### src/rtl/instr_fetch.sv
// Instruction-fetch stage: owns the PC, indexes the async IMEM and fills the IF/ID register.
// Optional macro FETCH_ADDR_CHECK_EN adds alignment/range checking with a sticky fetch_fault.
module instr_fetch #(
  parameter logic [31:0] RESET_PC   = 32'h0040_0000,
  parameter int unsigned IMEM_WORDS = 64
) (
  input  logic        clk,
  input  logic        reset,
  input  logic        stall,
  input  logic        redirect,
  input  logic [31:0] redirect_pc,
  output logic [7:0]  imem_addr,
  input  logic [31:0] imem_instr,
  output logic [31:0] pc,
  output logic [31:0] id_instr,
  output logic [31:0] id_pc,
  output logic [31:0] id_pc_plus4,
  output logic        id_valid,
  output logic [31:0] fetch_count
`ifdef FETCH_ADDR_CHECK_EN
  ,
  output logic        fetch_fault
`endif
);

  localparam int unsigned PC_W = 32;

  // The IMEM index is only 8 bits wide, so larger memories cannot be addressed.
  if (IMEM_WORDS > 256) begin : g_size_check
    $error("instr_fetch: IMEM_WORDS larger than the 8-bit index can reach");
  end

  logic [PC_W-1:0] r_pc;
  logic [PC_W-1:0] r_id_instr;
  logic [PC_W-1:0] r_id_pc;
  logic [PC_W-1:0] r_id_pc_plus4;
  logic            r_id_valid;
  logic [PC_W-1:0] r_fetch_count;
  logic [PC_W-1:0] w_pc_plus4;
  logic            w_fault;

  assign w_pc_plus4 = r_pc + PC_W'(4);
  assign imem_addr  = 8'((r_pc - RESET_PC) >> 2);

`ifdef FETCH_ADDR_CHECK_EN
  localparam logic [PC_W-1:0] WORDS_LIMIT = PC_W'(IMEM_WORDS);
  logic r_fetch_fault;

  // Misaligned or beyond-the-image PC; a PC below RESET_PC wraps high and is caught too.
  assign w_fault     = (r_pc[1:0] != 2'b00) || (((r_pc - RESET_PC) >> 2) >= WORDS_LIMIT);
  assign fetch_fault = r_fetch_fault;
`else
  assign w_fault = 1'b0;
`endif

  // Priority: reset > redirect > stall > advance.
  always_ff @(posedge clk) begin
    if (reset) begin
      r_pc          <= RESET_PC;
      r_id_instr    <= '0;
      r_id_pc       <= '0;
      r_id_pc_plus4 <= '0;
      r_id_valid    <= 1'b0;
      r_fetch_count <= '0;
`ifdef FETCH_ADDR_CHECK_EN
      r_fetch_fault <= 1'b0;
`endif
    end else if (redirect) begin
      // Squash the wrong-path instruction; payload fields keep their old values.
      r_pc       <= redirect_pc;
      r_id_valid <= 1'b0;
    end else if (!stall) begin
      if (w_fault) begin
`ifdef FETCH_ADDR_CHECK_EN
        r_fetch_fault <= 1'b1;
`endif
        r_id_valid <= 1'b0;
      end else begin
        r_id_instr    <= imem_instr;
        r_id_pc       <= r_pc;
        r_id_pc_plus4 <= w_pc_plus4;
        r_id_valid    <= 1'b1;
        r_pc          <= w_pc_plus4;
        r_fetch_count <= r_fetch_count + PC_W'(1);
      end
    end
  end

  assign pc          = r_pc;
  assign id_instr    = r_id_instr;
  assign id_pc       = r_id_pc;
  assign id_pc_plus4 = r_id_pc_plus4;
  assign id_valid    = r_id_valid;
  assign fetch_count = r_fetch_count;

endmodule

### config.mk
export PLATFORM = asap7
export DESIGN_NAME = instr_fetch
export DESIGN_NICKNAME = d
export VERILOG_FILES = /design/src/rtl/instr_fetch.sv
export SDC_FILE = /design/constraint.sdc
export NUM_CORES = 1
export LEC_CHECK = 0
export BUFFER_PORTS_ARGS = -buffer_cell BUFx4_ASAP7_75t_R
export CAP_MARGIN = 20
export CORE_MARGIN = 1.2
export CORE_UTILIZATION = 50
export CORNER = TC
export CTS_CLUSTER_DIAMETER = 30
export DETAILED_ROUTE_END_ITERATION = 12
export PLACE_DENSITY = 0.77
export SLEW_MARGIN = 5
export SYNTH_ARGS = -nofsm -noshare
export SYNTH_HDL_FRONTEND = slang
export SYNTH_SLANG_ARGS = --single-unit
### constraint.sdc
# times in ps, capacitances in fF
create_clock -name clk -period 680 [get_ports clk]
set_clock_uncertainty 20 [all_clocks]
set_input_delay 136 -clock clk [delete_from_list [all_inputs] [get_ports clk]]
set_output_delay 136 -clock clk [all_outputs]
set_load 5 [all_outputs]
* Word-level counts from Yosys, hierarchy flattened *
Index checks and enable logic that the tools add are counted.
Widths: inputs -> output; s select.

storage, ports and cells
  flip-flop bits (word level) = 161
  input bits = 68
  logic and storage cells = 16

operators by class
  bitwise gates (word level) = 2
  reductions and logical operators = 2
  equal/unequal tests = 1
  muxes and demuxes = 2
  add/subtract/negate cells = 3

operator list
  kind                   number
  $mux 32                2
  $add 32x1->32 const B  1
  $add 32x3->32 const B  1
  $sub 10x1->10 const B  1
  $ne 2x1->1 const B     1
  $not 1->1              2
  $reduce_and 2->1       1
  $reduce_or 2->1        1

* Depth between registers and ports, before layout *
Gate-level depths: netlist (run 1).

  depth in word-level cells = 3
  depth in mapped cells = 7

* Least setup slack after synthesis (run 1) *
Ideal clock, no wire load.

  path kind = input port to flip-flop
  from = input port redirect
  to = register r_fetch_count[29] (netlist: fetch_count[29])
  stages = 6
  setup slack = 270.2 ps
  arrival time = 369.0 ps
  setup time = 20.8 ps
  data required time = 639.2 ps
  cells stage by stage = OR5x1 OR5x2 OR3x1 BUFx3 OR4x1 AOI21x1

on the way
  word-level cells in the longest chain between the ends = 2

ends and longest elaborated chain
  what                               RTL line  source
  start: declaration                 10        input logic redirect,
  $not 1->1 (no source line)         --
  $reduce_and 2->1 (no source line)  --
  end signal: assignment             84        r_fetch_count <= r_fetch_count + PC_W'(1);
  end: declaration                   38        logic [PC_W-1:0] r_fetch_count;

No other way between the ends.
A chain may end at the register's enable or synchronous reset.

* Final worst setup path (run 1) *
  from = input port stall
  to = register r_id_pc[19] (netlist: id_pc[19])

on the way
  word-level cells in the longest chain between the ends = 2

ends and longest elaborated chain
  what                               RTL line  source
  start: declaration                 9         input logic stall,
  $not 1->1 (no source line)         --
  $reduce_and 2->1 (no source line)  --
  end signal: assignment             80        r_id_pc <= r_pc;
  end: declaration                   35        logic [PC_W-1:0] r_id_pc;

No other way between the ends.

==> out/results.txt, run 1 <==
Static Leak: 138 nW
Buf/Inv on CP: 2
Routed wire length per instance: 2.18 um
Die width: 17.2 um
Worst Tran Pin Value: 179 ps
CTS max path bufs: 2
Syn avg cell area: 0.122 um2
RSZ-0062 raised after global routing: no
RePlAce Congestion: 0.551
N_diodes: 0
Hold Violations, Final: 0
Post CTS Setup Buffer Count: 0
Max Freq: 2270 MHz
Post-DRT Antenna Nets: 0
Overflow after GRT: 0
Post-synth net total: 960
Clk slew on worst S/H paths: 20 ps
Synth warn: 1
Vias per inst: 7.20
Final Max Slew Viols: 0
Delay-heaviest family, CP: simple AND/OR/NAND/NOR gates
Detailed placement HPWL: 1900 um
Post-synthesis sequential area ratio: 42.5%
Largest net degree at the start of global routing: 69
Sum of negative setup slack: 0 ps
Gr usage total: 10.5%
Via count: 8584
CTS Buf Count: 17
Nets: 1140
Starting Density: 51.0%
Row cnt: 54
Pwr dens: 5000 nW/um2
WL final: 2600 um
First-pass GRT wire length: 4040 um
Input/output buffers: 236
Crit-path max FO: 68
Slew headroom: 44.0%
Cells after DPL: 1161
Peak supply drop: 2000 uV
Fin area: 137 um2
Critical path required time: 724 ps
CP Cell Sequence: BUFx4 -> NOR2x1 -> BUFx6f -> NAND2x1 -> OA211x2
Non-Filler Instances: 1193
CTS sink count: 159
Worst Setup End Kind: register
Mapped Area: 109 um2
Synthesis-stage register bit count: 159
CTS tree: built
Die area: 295 um2
H-tree levels: 4
CP max stage delay: 107 ps
Status: completed
Core area: 214 um2
CP arrival: 484 ps
Final Setup Violations: 0
Setup CP Type: input pin to register
Final Cycle Share: 64.7%
Vias in the first global route: 7666
Area after DPL: 131 um2
CTS root buf: BUFx4
Slowest CP cell: NOR2x1
Netlist cell types: 28
Syn-to-layout area delta: 25.4%
Drt first pass iters: 4
Worst skew pair latency: 85 ps
# hold bufs at CTS: 0
Synth Instances: 892
Type of the worst min-delay path: register to register
Type of origin of the critical path: input pin
Tmin final: 440 ps
I/O Pins: 237
Residual DRC: 0
Fill cells: 1148
Layout cell share with drive strength beyond 1: 40.3%
Iter 0 DRT Violations: 242
Die Y: 17.2 um
Post-CTS sizing: 0
Max-Cap Viols: 0
stage by stage:
stage                     hold WS, ps  power (mW)  util [%]  worst slack (ps)
after global routing             33.1       0.699      63.9               240
final                            32.0       0.684      63.9               240
after floorplan                  30.2       0.388         -               270
after detailed placement         32.1       0.425      61.2               155
after CTS                        32.1       0.686      63.9               242
after global placement           31.2       0.425      61.2               160
area by class of cell:
type | count | area [um2] | area share, %
multi-input cells | 487 | 49.6 | 36.2
flip-flops and latches | 159 | 46.4 | 33.9
well taps | 108 | 3.15 | 2.30
clock inverters | 8 | 0.948 | 0.692
clock buffers | 24 | 4.91 | 3.59
repair buffers | 241 | 24.7 | 18.0
inverters | 166 | 7.29 | 5.32
state kept, by name, indices dropped and copies added (netlist names):
name         flops
fetch_count     32
id_instr        32
id_pc           32
pc              32
id_pc_plus4     30
id_valid         1
power breakdown:
part / switching (mW) / internal (mW) / total (mW)
combinational: 0.0604 / 0.0533 / 0.114
clock: 0.113 / 0.155 / 0.268
sequential: 0.0101 / 0.292 / 0.302
routing by layer:
metal  part of all wire (%)  track usage (%)  routed length, um
M2                       40             25.1               1050
M3                       45             19.4               1180
M4                       11             4.18                289
M5                      3.5             2.90                 92
M6                        0                0                  0
M7                        0                0                  0
cells in the mapped netlist:
master / instances / share of area, %
OR2x2: 13 / 1.0
OA211x2: 74 / 7.9
AND4x1: 4 / 0.37
NOR3x1: 5 / 0.73
OAI22x1: 5 / 0.67
XNOR2x2: 17 / 2.5
OR5x2: 1 / 0.12
AO21x1: 26 / 2.1
AND3x1: 29 / 2.3
AOI211x1: 1 / 0.16
BUFx3: 4 / 0.32
AOI21x1: 6 / 0.64
BUFx2: 75 / 5.0
OA21x2: 21 / 2.0
AND2x2: 36 / 2.9
NAND2x1: 69 / 5.5
INVx1: 166 / 6.7
AND3x2: 1 / 0.093
AO32x1: 13 / 1.4
DFFHQNx1: 159 / 42
NOR2x1: 13 / 1.0
OR4x1: 26 / 2.4
BUFx6f: 1 / 0.13
OR5x1: 5 / 0.53
OAI21x1: 39 / 4.2
NAND3x1: 1 / 0.15
AO221x1: 2 / 0.27
OR3x1: 80 / 6.4
worst register-to-register path, stage by stage (launching register included):
cell,delay (ps)
DFFHQNx1,74
OR5x1,102
OR3x1,93
OR3x1,63
OAI21x1,17
AO221x1,28
layout by cell type, fill, tap and decap left out, types with 5 or more instances in the layout:
master / count
AO21x1: 26
NAND2x1: 69
OA21x2: 21
NOR2x1: 13
OR2x2: 13
OA211x2: 74
BUFx4: 237
AOI21x1: 6
OR5x1: 5
AO32x1: 13
INVx1: 165
AND2x2: 36
OAI21x1: 39
XNOR2x2: 17
OAI22x1: 5
OR3x1: 80
NOR3x1: 5
OR4x1: 26
BUFx10: 17
AND3x1: 29
DFFHQNx1: 159
final timing paths:
kind	from	to	slack [ps]	cells past startpoint
max reg2reg	pc[5]$_SDFFE_PP0P_	pc[22]$_SDFFE_PP1P_	269	5
min	id_pc_plus4[23]$_SDFFE_PP0P_	id_pc_plus4[23]$_SDFFE_PP0P_	32	1
min reg2reg	id_pc_plus4[23]$_SDFFE_PP0P_	id_pc_plus4[23]$_SDFFE_PP0P_	32	1
max	stall	id_pc[19]$_SDFFE_PP0P_	240	5
cells by family after synthesis:
family	share of synthesized area, %
AND/OR/NAND/NOR	23.7
XOR/XNOR	2.50
flip-flops	42.5
AO/OA/AOI/OAI	19.2
buffers and inverters	12.1
(Power assumes the default switching activity.)
==> inputs of run 2 (changes only) <==
==> constraint.sdc (replaced) <==
# times in ps, capacitances in fF
create_clock -name clk -period 440 [get_ports clk]
set_clock_uncertainty 20 [all_clocks]
set_input_delay 88 -clock clk [delete_from_list [all_inputs] [get_ports clk]]
set_output_delay 88 -clock clk [all_outputs]
set_load 5 [all_outputs]
==> out/results.txt, run 2 (same netlist as run 1, synthesis figures left out) <==
Status: completed (unchanged)
CTS max path bufs: 2 (unchanged)
Combinational power share: 16.6% (about the same)
I/O Pins: 237 (unchanged)
Clock power frac: 40.1% (was 39.2%)
Final Setup Violations: 0 (unchanged)
Int Power: 0.776 mW (was 0.501 mW)
Iter 0 DRT Violations: 230 (was 242)
RePlAce Congestion: 0.558 (was 0.551)
Routed wire length per instance: 2.14 um (was 2.18 um)
Hold Violations, Final: 0 (unchanged)
CTS root buf: BUFx4 (unchanged)
Crit-path max FO: 11 (was 68)
Max-Cap Viols: 0 (unchanged)
Setup CP Type: register to register (was input pin to register)
Worst Tran Pin Value: 160 ps (was 179 ps)
Area after DPL: 132 um2 (was 131 um2)
Worst Setup End Kind: register (unchanged)
Fin area: 139 um2 (was 137 um2)
Input/output buffers: 236 (unchanged)
Row cnt: 54 (unchanged)
Slew headroom: 50.0% (was 44.0%)
Residual DRC: 0 (unchanged)
Worst skew pair latency: 85 ps (about the same)
Max Freq: 2720 MHz
Starting Density: 51.0% (unchanged)
CTS tree: built (unchanged)
RSZ-0062 raised after global routing: no (unchanged)
Vias per inst: 7.00 (was 7.20)
WL final: 2580 um (was 2600 um)
Final Cycle Share: 83.5%
Detailed placement HPWL: 1900 um (about the same)
# hold bufs at CTS: 0 (unchanged)
Slowest CP cell: OR5x2 (was NOR2x1)
Syn-to-layout area delta: 27.5% (was 25.4%)
Type of origin of the critical path: register (was input pin)
N_diodes: 0 (unchanged)
Tmin final: 368 ps
M3 Wirelength: 1130 um (was 1180 um)
Type of the worst min-delay path: input pin to register (was register to register)
Post-CTS sizing: 0 (unchanged)
CP max stage delay: 81 ps (was 107 ps)
Core area: 214 um2 (unchanged)
Commonest cells after routing, fill and taps aside: 237 x BUFx4, 165 x INVx1, 159 x DFFHQNx1 (unchanged)
Die width: 17.2 um (unchanged)
Largest net degree at the start of global routing: 101 (was 69)
Drt first pass iters: 4 (unchanged)
Static Leak: 140 nW (was 138 nW)
Most common cell after layout, fill and taps aside: BUFx4 (unchanged)
Clk slew on worst S/H paths: 18 ps (was 20 ps)
Post-route setup slack: 72.4 ps (was 240 ps)
H-tree levels: 4 (unchanged)
Buf/Inv on CP: 0 (was 2)
Net Switching: 0.301 mW (was 0.183 mW)
DRT M2 WL: 1070 um (was 1050 um)
CP Cell Sequence: OR5x1 -> OR5x2 -> OR3x1 -> OR4x1 -> AOI21x1 (was BUFx4 -> NOR2x1 -> BUFx6f -> NAND2x1 -> OA211x2)
Hold slack: 18.0 ps (was 32.0 ps)
Layout cell share with drive strength beyond 1: 40.8% (was 40.3%)
Nets: 1149 (was 1140)
CTS sink count: 159 (unchanged)
Delay-heaviest family, CP: simple AND/OR/NAND/NOR gates (unchanged)
Via count: 8417 (was 8584)
CTS Buf Count: 17 (unchanged)
M4 wire length: 270 um (was 289 um)
Cells after DPL: 1170 (was 1161)
Sw Ratio: 27.9% (was 26.8%)
Gr usage total: 10.3% (was 10.5%)
Non-Filler Instances: 1202 (was 1193)
Critical path required time: 488 ps (was 724 ps)
Post-Place Worst Slack: 28.6 ps (was 155 ps)
Die Y: 17.2 um (unchanged)
Post CTS Setup Buffer Count: 0 (unchanged)
Layout Utilization: 65.0% (was 63.9%)
CP arrival: 416 ps (was 484 ps)
Final Power: 1.08 mW (was 0.684 mW)
Final Max Slew Viols: 0 (unchanged)
Die area: 295 um2 (unchanged)
Post-DRT Antenna Nets: 0 (unchanged)
Sequential share of power: 43.3% (was 44.2%)
First-pass GRT wire length: 3970 um (was 4040 um)
Sum of negative setup slack: 0 ps (unchanged)
Overflow after GRT: 0 (unchanged)
Vias in the first global route: 7566 (was 7666)
Pwr dens: 7730 nW/um2 (was 5000 nW/um2)
Peak supply drop: 3020 uV (was 2000 uV)
run 2: cell types whose count changed in the layout (fill, tap and decap cells not counted), moves of 2 or more:
cell / change
INVx6: +4
BUFx4f: -4
INVx5: -2
CKINVDCx5p33: +3
INVx3: -3
BUFx3: +7
run 2: area by class of cell:
class                      count  area, um2
clock buffer                  21       4.65
clock inverter                11       2.30
fill                        1191       74.9
inverter                     166       7.29
multi-input combinational    487       49.6
sequential                   159       46.4
tap                          108       3.15
timing repair buffer         250       25.9
run 2: metal layers:
layer | track usage [%] | up-vias | share of wire (%)
M7 | 0 | - | 0
M6 | 0 | 0 | 0
M5 | 3.09 | 2 | 4.2
M4 | 3.83 | 148 | 10
M3 | 18.6 | 573 | 44
M2 | 25.1 | 4384 | 41
M1 | - | 3310 | -
run 2: worst register-to-register path, stage by stage, from the launching register on:
cell,delay [ps]
DFFHQNx1,64
OR5x1,64
OR5x2,81
OR3x1,63
OR4x1,47
AOI21x1,13
run 2: power groups by stage:
| stage | Sequential [mW] | Clock, mW | Combinational (mW) |
|---|---|---|---|
| final | 0.466 | 0.432 | 0.179 |
| after global routing | 0.466 | 0.447 | 0.186 |
| after CTS | 0.466 | 0.434 | 0.180 |
| after detailed placement | 0.481 | 0 | 0.179 |
| after global placement | 0.480 | 0 | 0.179 |
| after floorplan | 0.475 | 0 | 0.123 |
run 2: final timing paths:
kind | startpoint | to | slack, ps | cells past startpoint
setup / recovery | fetch_count[0]$_SDFFE_PP0P_ | fetch_count[29]$_SDFFE_PP0P_ | 72 | 5
hold reg to reg | id_pc_plus4[25]$_SDFFE_PP0P_ | id_pc_plus4[25]$_SDFFE_PP0P_ | 32 | 1
hold / removal | redirect_pc[22] | pc[22]$_SDFFE_PP1P_ | 18 | 2
setup reg to reg | fetch_count[0]$_SDFFE_PP0P_ | fetch_count[29]$_SDFFE_PP0P_ | 72 | 5
==> inputs of run 3 (changes only) <==
==> constraint.sdc (replaced) <==
# times in ps, capacitances in fF
create_clock -name clk -period 380 [get_ports clk]
set_clock_uncertainty 20 [all_clocks]
set_input_delay 76 -clock clk [delete_from_list [all_inputs] [get_ports clk]]
set_output_delay 76 -clock clk [all_outputs]
set_load 5 [all_outputs]
==> out/results.txt, run 3 (same netlist as run 1, synthesis figures left out) <==
Grt peak-use layer: M2 (unchanged)
Clk slew on worst S/H paths: 18 ps (about the same)
Pwr dens: 8640 nW/um2 (was 7730 nW/um2)
CTS sink count: 159 (unchanged)
Hold depth: 2 (unchanged)
Sequential share of power: 43.9% (was 43.3%)
Vias per inst: 7.02 (was 7.00)
CTS tree: built (unchanged)
CP arrival: 403 ps (was 416 ps)
Status: completed (unchanged)
M4 wire length: 287 um (was 270 um)
CTS root buf: BUFx4 (unchanged)
Nets: 1184 (was 1149)
Overflow after GRT: 0 (unchanged)
# hold bufs at CTS: 0 (unchanged)
Fin area: 141 um2 (was 139 um2)
Residual DRC: 0 (unchanged)
Type of origin of the critical path: register (unchanged)
R2R setup slack: 26 ps (was 72 ps)
Clock power frac: 38.2% (was 40.1%)
Most common cell after layout, fill and taps aside: BUFx4 (unchanged)
Min-Delay Startpoint: redirect_pc[22] (unchanged)
Max Freq: 2830 MHz (was 2720 MHz)
Post-DRT Antenna Nets: 0 (unchanged)
M4 Resource Use GR: 3.81% (was 3.83%)
Starting Density: 51.0% (unchanged)
Hold EP: pc[22]$_SDFFE_PP1P_ (unchanged)
Routed wire length per instance: 2.14 um (about the same)
N_diodes: 0 (unchanged)
Crit-path max FO: 10 (was 11)
RSZ-0062 raised after global routing: no (unchanged)
Worst Setup End Kind: register (unchanged)
Syn-to-layout area delta: 29.3% (was 27.5%)
I/O Pins: 237 (unchanged)
Sum of negative setup slack: 0 ps (unchanged)
Hold Violations, Final: 0 (unchanged)
Die width: 17.2 um (unchanged)
Type of the worst min-delay path: input pin to register (unchanged)
Peak supply drop: 3070 uV (was 3020 uV)
Critical path required time: 430 ps (was 488 ps)
GRT M2 Usage: 25.4% (was 25.1%)
CTS max path bufs: 2 (unchanged)
M3 usage: 19.4% (was 18.6%)
Max-Cap Viols: 0 (unchanged)
Area after DPL: 135 um2 (was 132 um2)
Hold slack: 6.82 ps (was 18.0 ps)
Via count: 8678 (was 8417)
Final Setup Violations: 0 (unchanged)
Combinational power share: 17.9% (was 16.6%)
Worst skew pair latency: 86 ps (was 85 ps)
Post CTS Setup Buffer Count: 0 (unchanged)
Static Leak: 145 nW (was 140 nW)
Layout cell share with drive strength beyond 1: 42.6% (was 40.8%)
R2r endpoint: fetch_count[10]$_SDFFE_PP0P_ (was fetch_count[29]$_SDFFE_PP0P_)
Setup CP Type: register to register (unchanged)
Net Switching: 0.340 mW (was 0.301 mW)
Gr usage total: 10.6% (was 10.3%)
Drt first pass iters: 4 (unchanged)
Core area: 214 um2 (unchanged)
Row cnt: 54 (unchanged)
Commonest cells after routing, fill and taps aside: 237 x BUFx4, 165 x INVx1, 159 x DFFHQNx1 (unchanged)
Worst r2r src: fetch_count[1]$_SDFFE_PP0P_ (was fetch_count[0]$_SDFFE_PP0P_)
Int Power: 0.880 mW (was 0.776 mW)
Post-CTS sizing: 0 (unchanged)
Die Y: 17.2 um (unchanged)
Tmin final: 354 ps (was 368 ps)
CTS Buf Count: 17 (unchanged)
Final Power: 1.22 mW (was 1.08 mW)
Iter 0 DRT Violations: 241 (was 230)
WL final: 2640 um (was 2580 um)
First-pass GRT wire length: 4070 um (was 3970 um)
Worst Tran Pin Value: 147 ps (was 160 ps)
Slew headroom: 54.0% (was 50.0%)
Vias in the first global route: 7820 (was 7566)
Die area: 295 um2 (unchanged)
Input/output buffers: 236 (unchanged)
RePlAce Congestion: 0.572 (was 0.558)
H-tree levels: 4 (unchanged)
Final Cycle Share: 93.1% (was 83.5%)
Final Max Slew Viols: 0 (unchanged)
Sw Ratio: 27.9% (about the same)
Detailed placement HPWL: 2000 um (was 1900 um)
FF-to-FF path depth: 6 (was 5)
M3 Wirelength: 1190 um (was 1130 um)
DRT M2 WL: 1060 um (was 1070 um)
Largest net degree at the start of global routing: 95 (was 101)
[run 3: cell count changes in the layout (fill, tap and decap cells not counted)]
cell	delta
INVx3	+2
CKINVDCx5p33	-2
CKINVDCx6p67	-1
BUFx10	+1
BUFx3	+31
INVx6	-2
INVx5	+3
BUFx6f	+4
BUFx24	-2
BUFx4f	+1
[run 3: critical path, stage by stage (launching register included)]
cell and delay, ps:
DFFHQNx1 58, OR5x1 64, OR5x2 78, BUFx3 34, OR4x1 45, NAND2x1 13, AND3x1 25
[run 3: metal layers]
| metal | share of wire (%) | up-vias |
|---|---|---|
| M7 | 0 | - |
| M6 | 0 | 0 |
| M5 | 4.1 | 0 |
| M4 | 11 | 148 |
| M3 | 45 | 617 |
| M2 | 40 | 4533 |
| M1 | - | 3380 |
[run 3: area by class of cell]
class                      instances  area, um2
multi-input combinational        487       49.6
timing repair buffer             285       29.0
fill                            1140       73.0
clock inverter                    11       1.53
sequential                       159       46.4
tap                              108       3.15
clock buffer                      21       4.33
inverter                         166       7.29
[run 3: power by group through the flow]
| stage | sequential, mW | combinational (mW) | clock, mW |
|---|---|---|---|
| global route | 0.536 | 0.226 | 0.484 |
| floorplan | 0.550 | 0.143 | 0 |
| global placement | 0.552 | 0.217 | 0 |
| CTS | 0.536 | 0.219 | 0.470 |
| detailed placement | 0.553 | 0.218 | 0 |
| finish | 0.536 | 0.218 | 0.466 |
[run 3: through the flow]
stage	util [%]	cells	setup slack, ps
6_report	65.9	1237	26.1
5_1_grt	65.9	1237	18.7
4_1_cts	65.9	1237	27.9
3_5_place_dp	63.2	1205	-10.7
3_3_place_gp	63.2	1205	-8.12
2_1_floorplan	-	892	30.2
[run 3: worst max path at each step]
stage / startpoint / to / depth (start not counted) / slack, ps
3_3_place_gp: redirect / fetch_count[10]$_SDFFE_PP0P_ / 7 / -8
3_5_place_dp: redirect / fetch_count[10]$_SDFFE_PP0P_ / 7 / -11
5_1_grt: fetch_count[1]$_SDFFE_PP0P_ / fetch_count[10]$_SDFFE_PP0P_ / 6 / 19
4_1_cts: fetch_count[1]$_SDFFE_PP0P_ / fetch_count[10]$_SDFFE_PP0P_ / 6 / 28
2_1_floorplan: redirect / fetch_count[29]$_SDFFE_PP0P_ / 6 / 30
6_report: fetch_count[1]$_SDFFE_PP0P_ / fetch_count[10]$_SDFFE_PP0P_ / 6 / 26
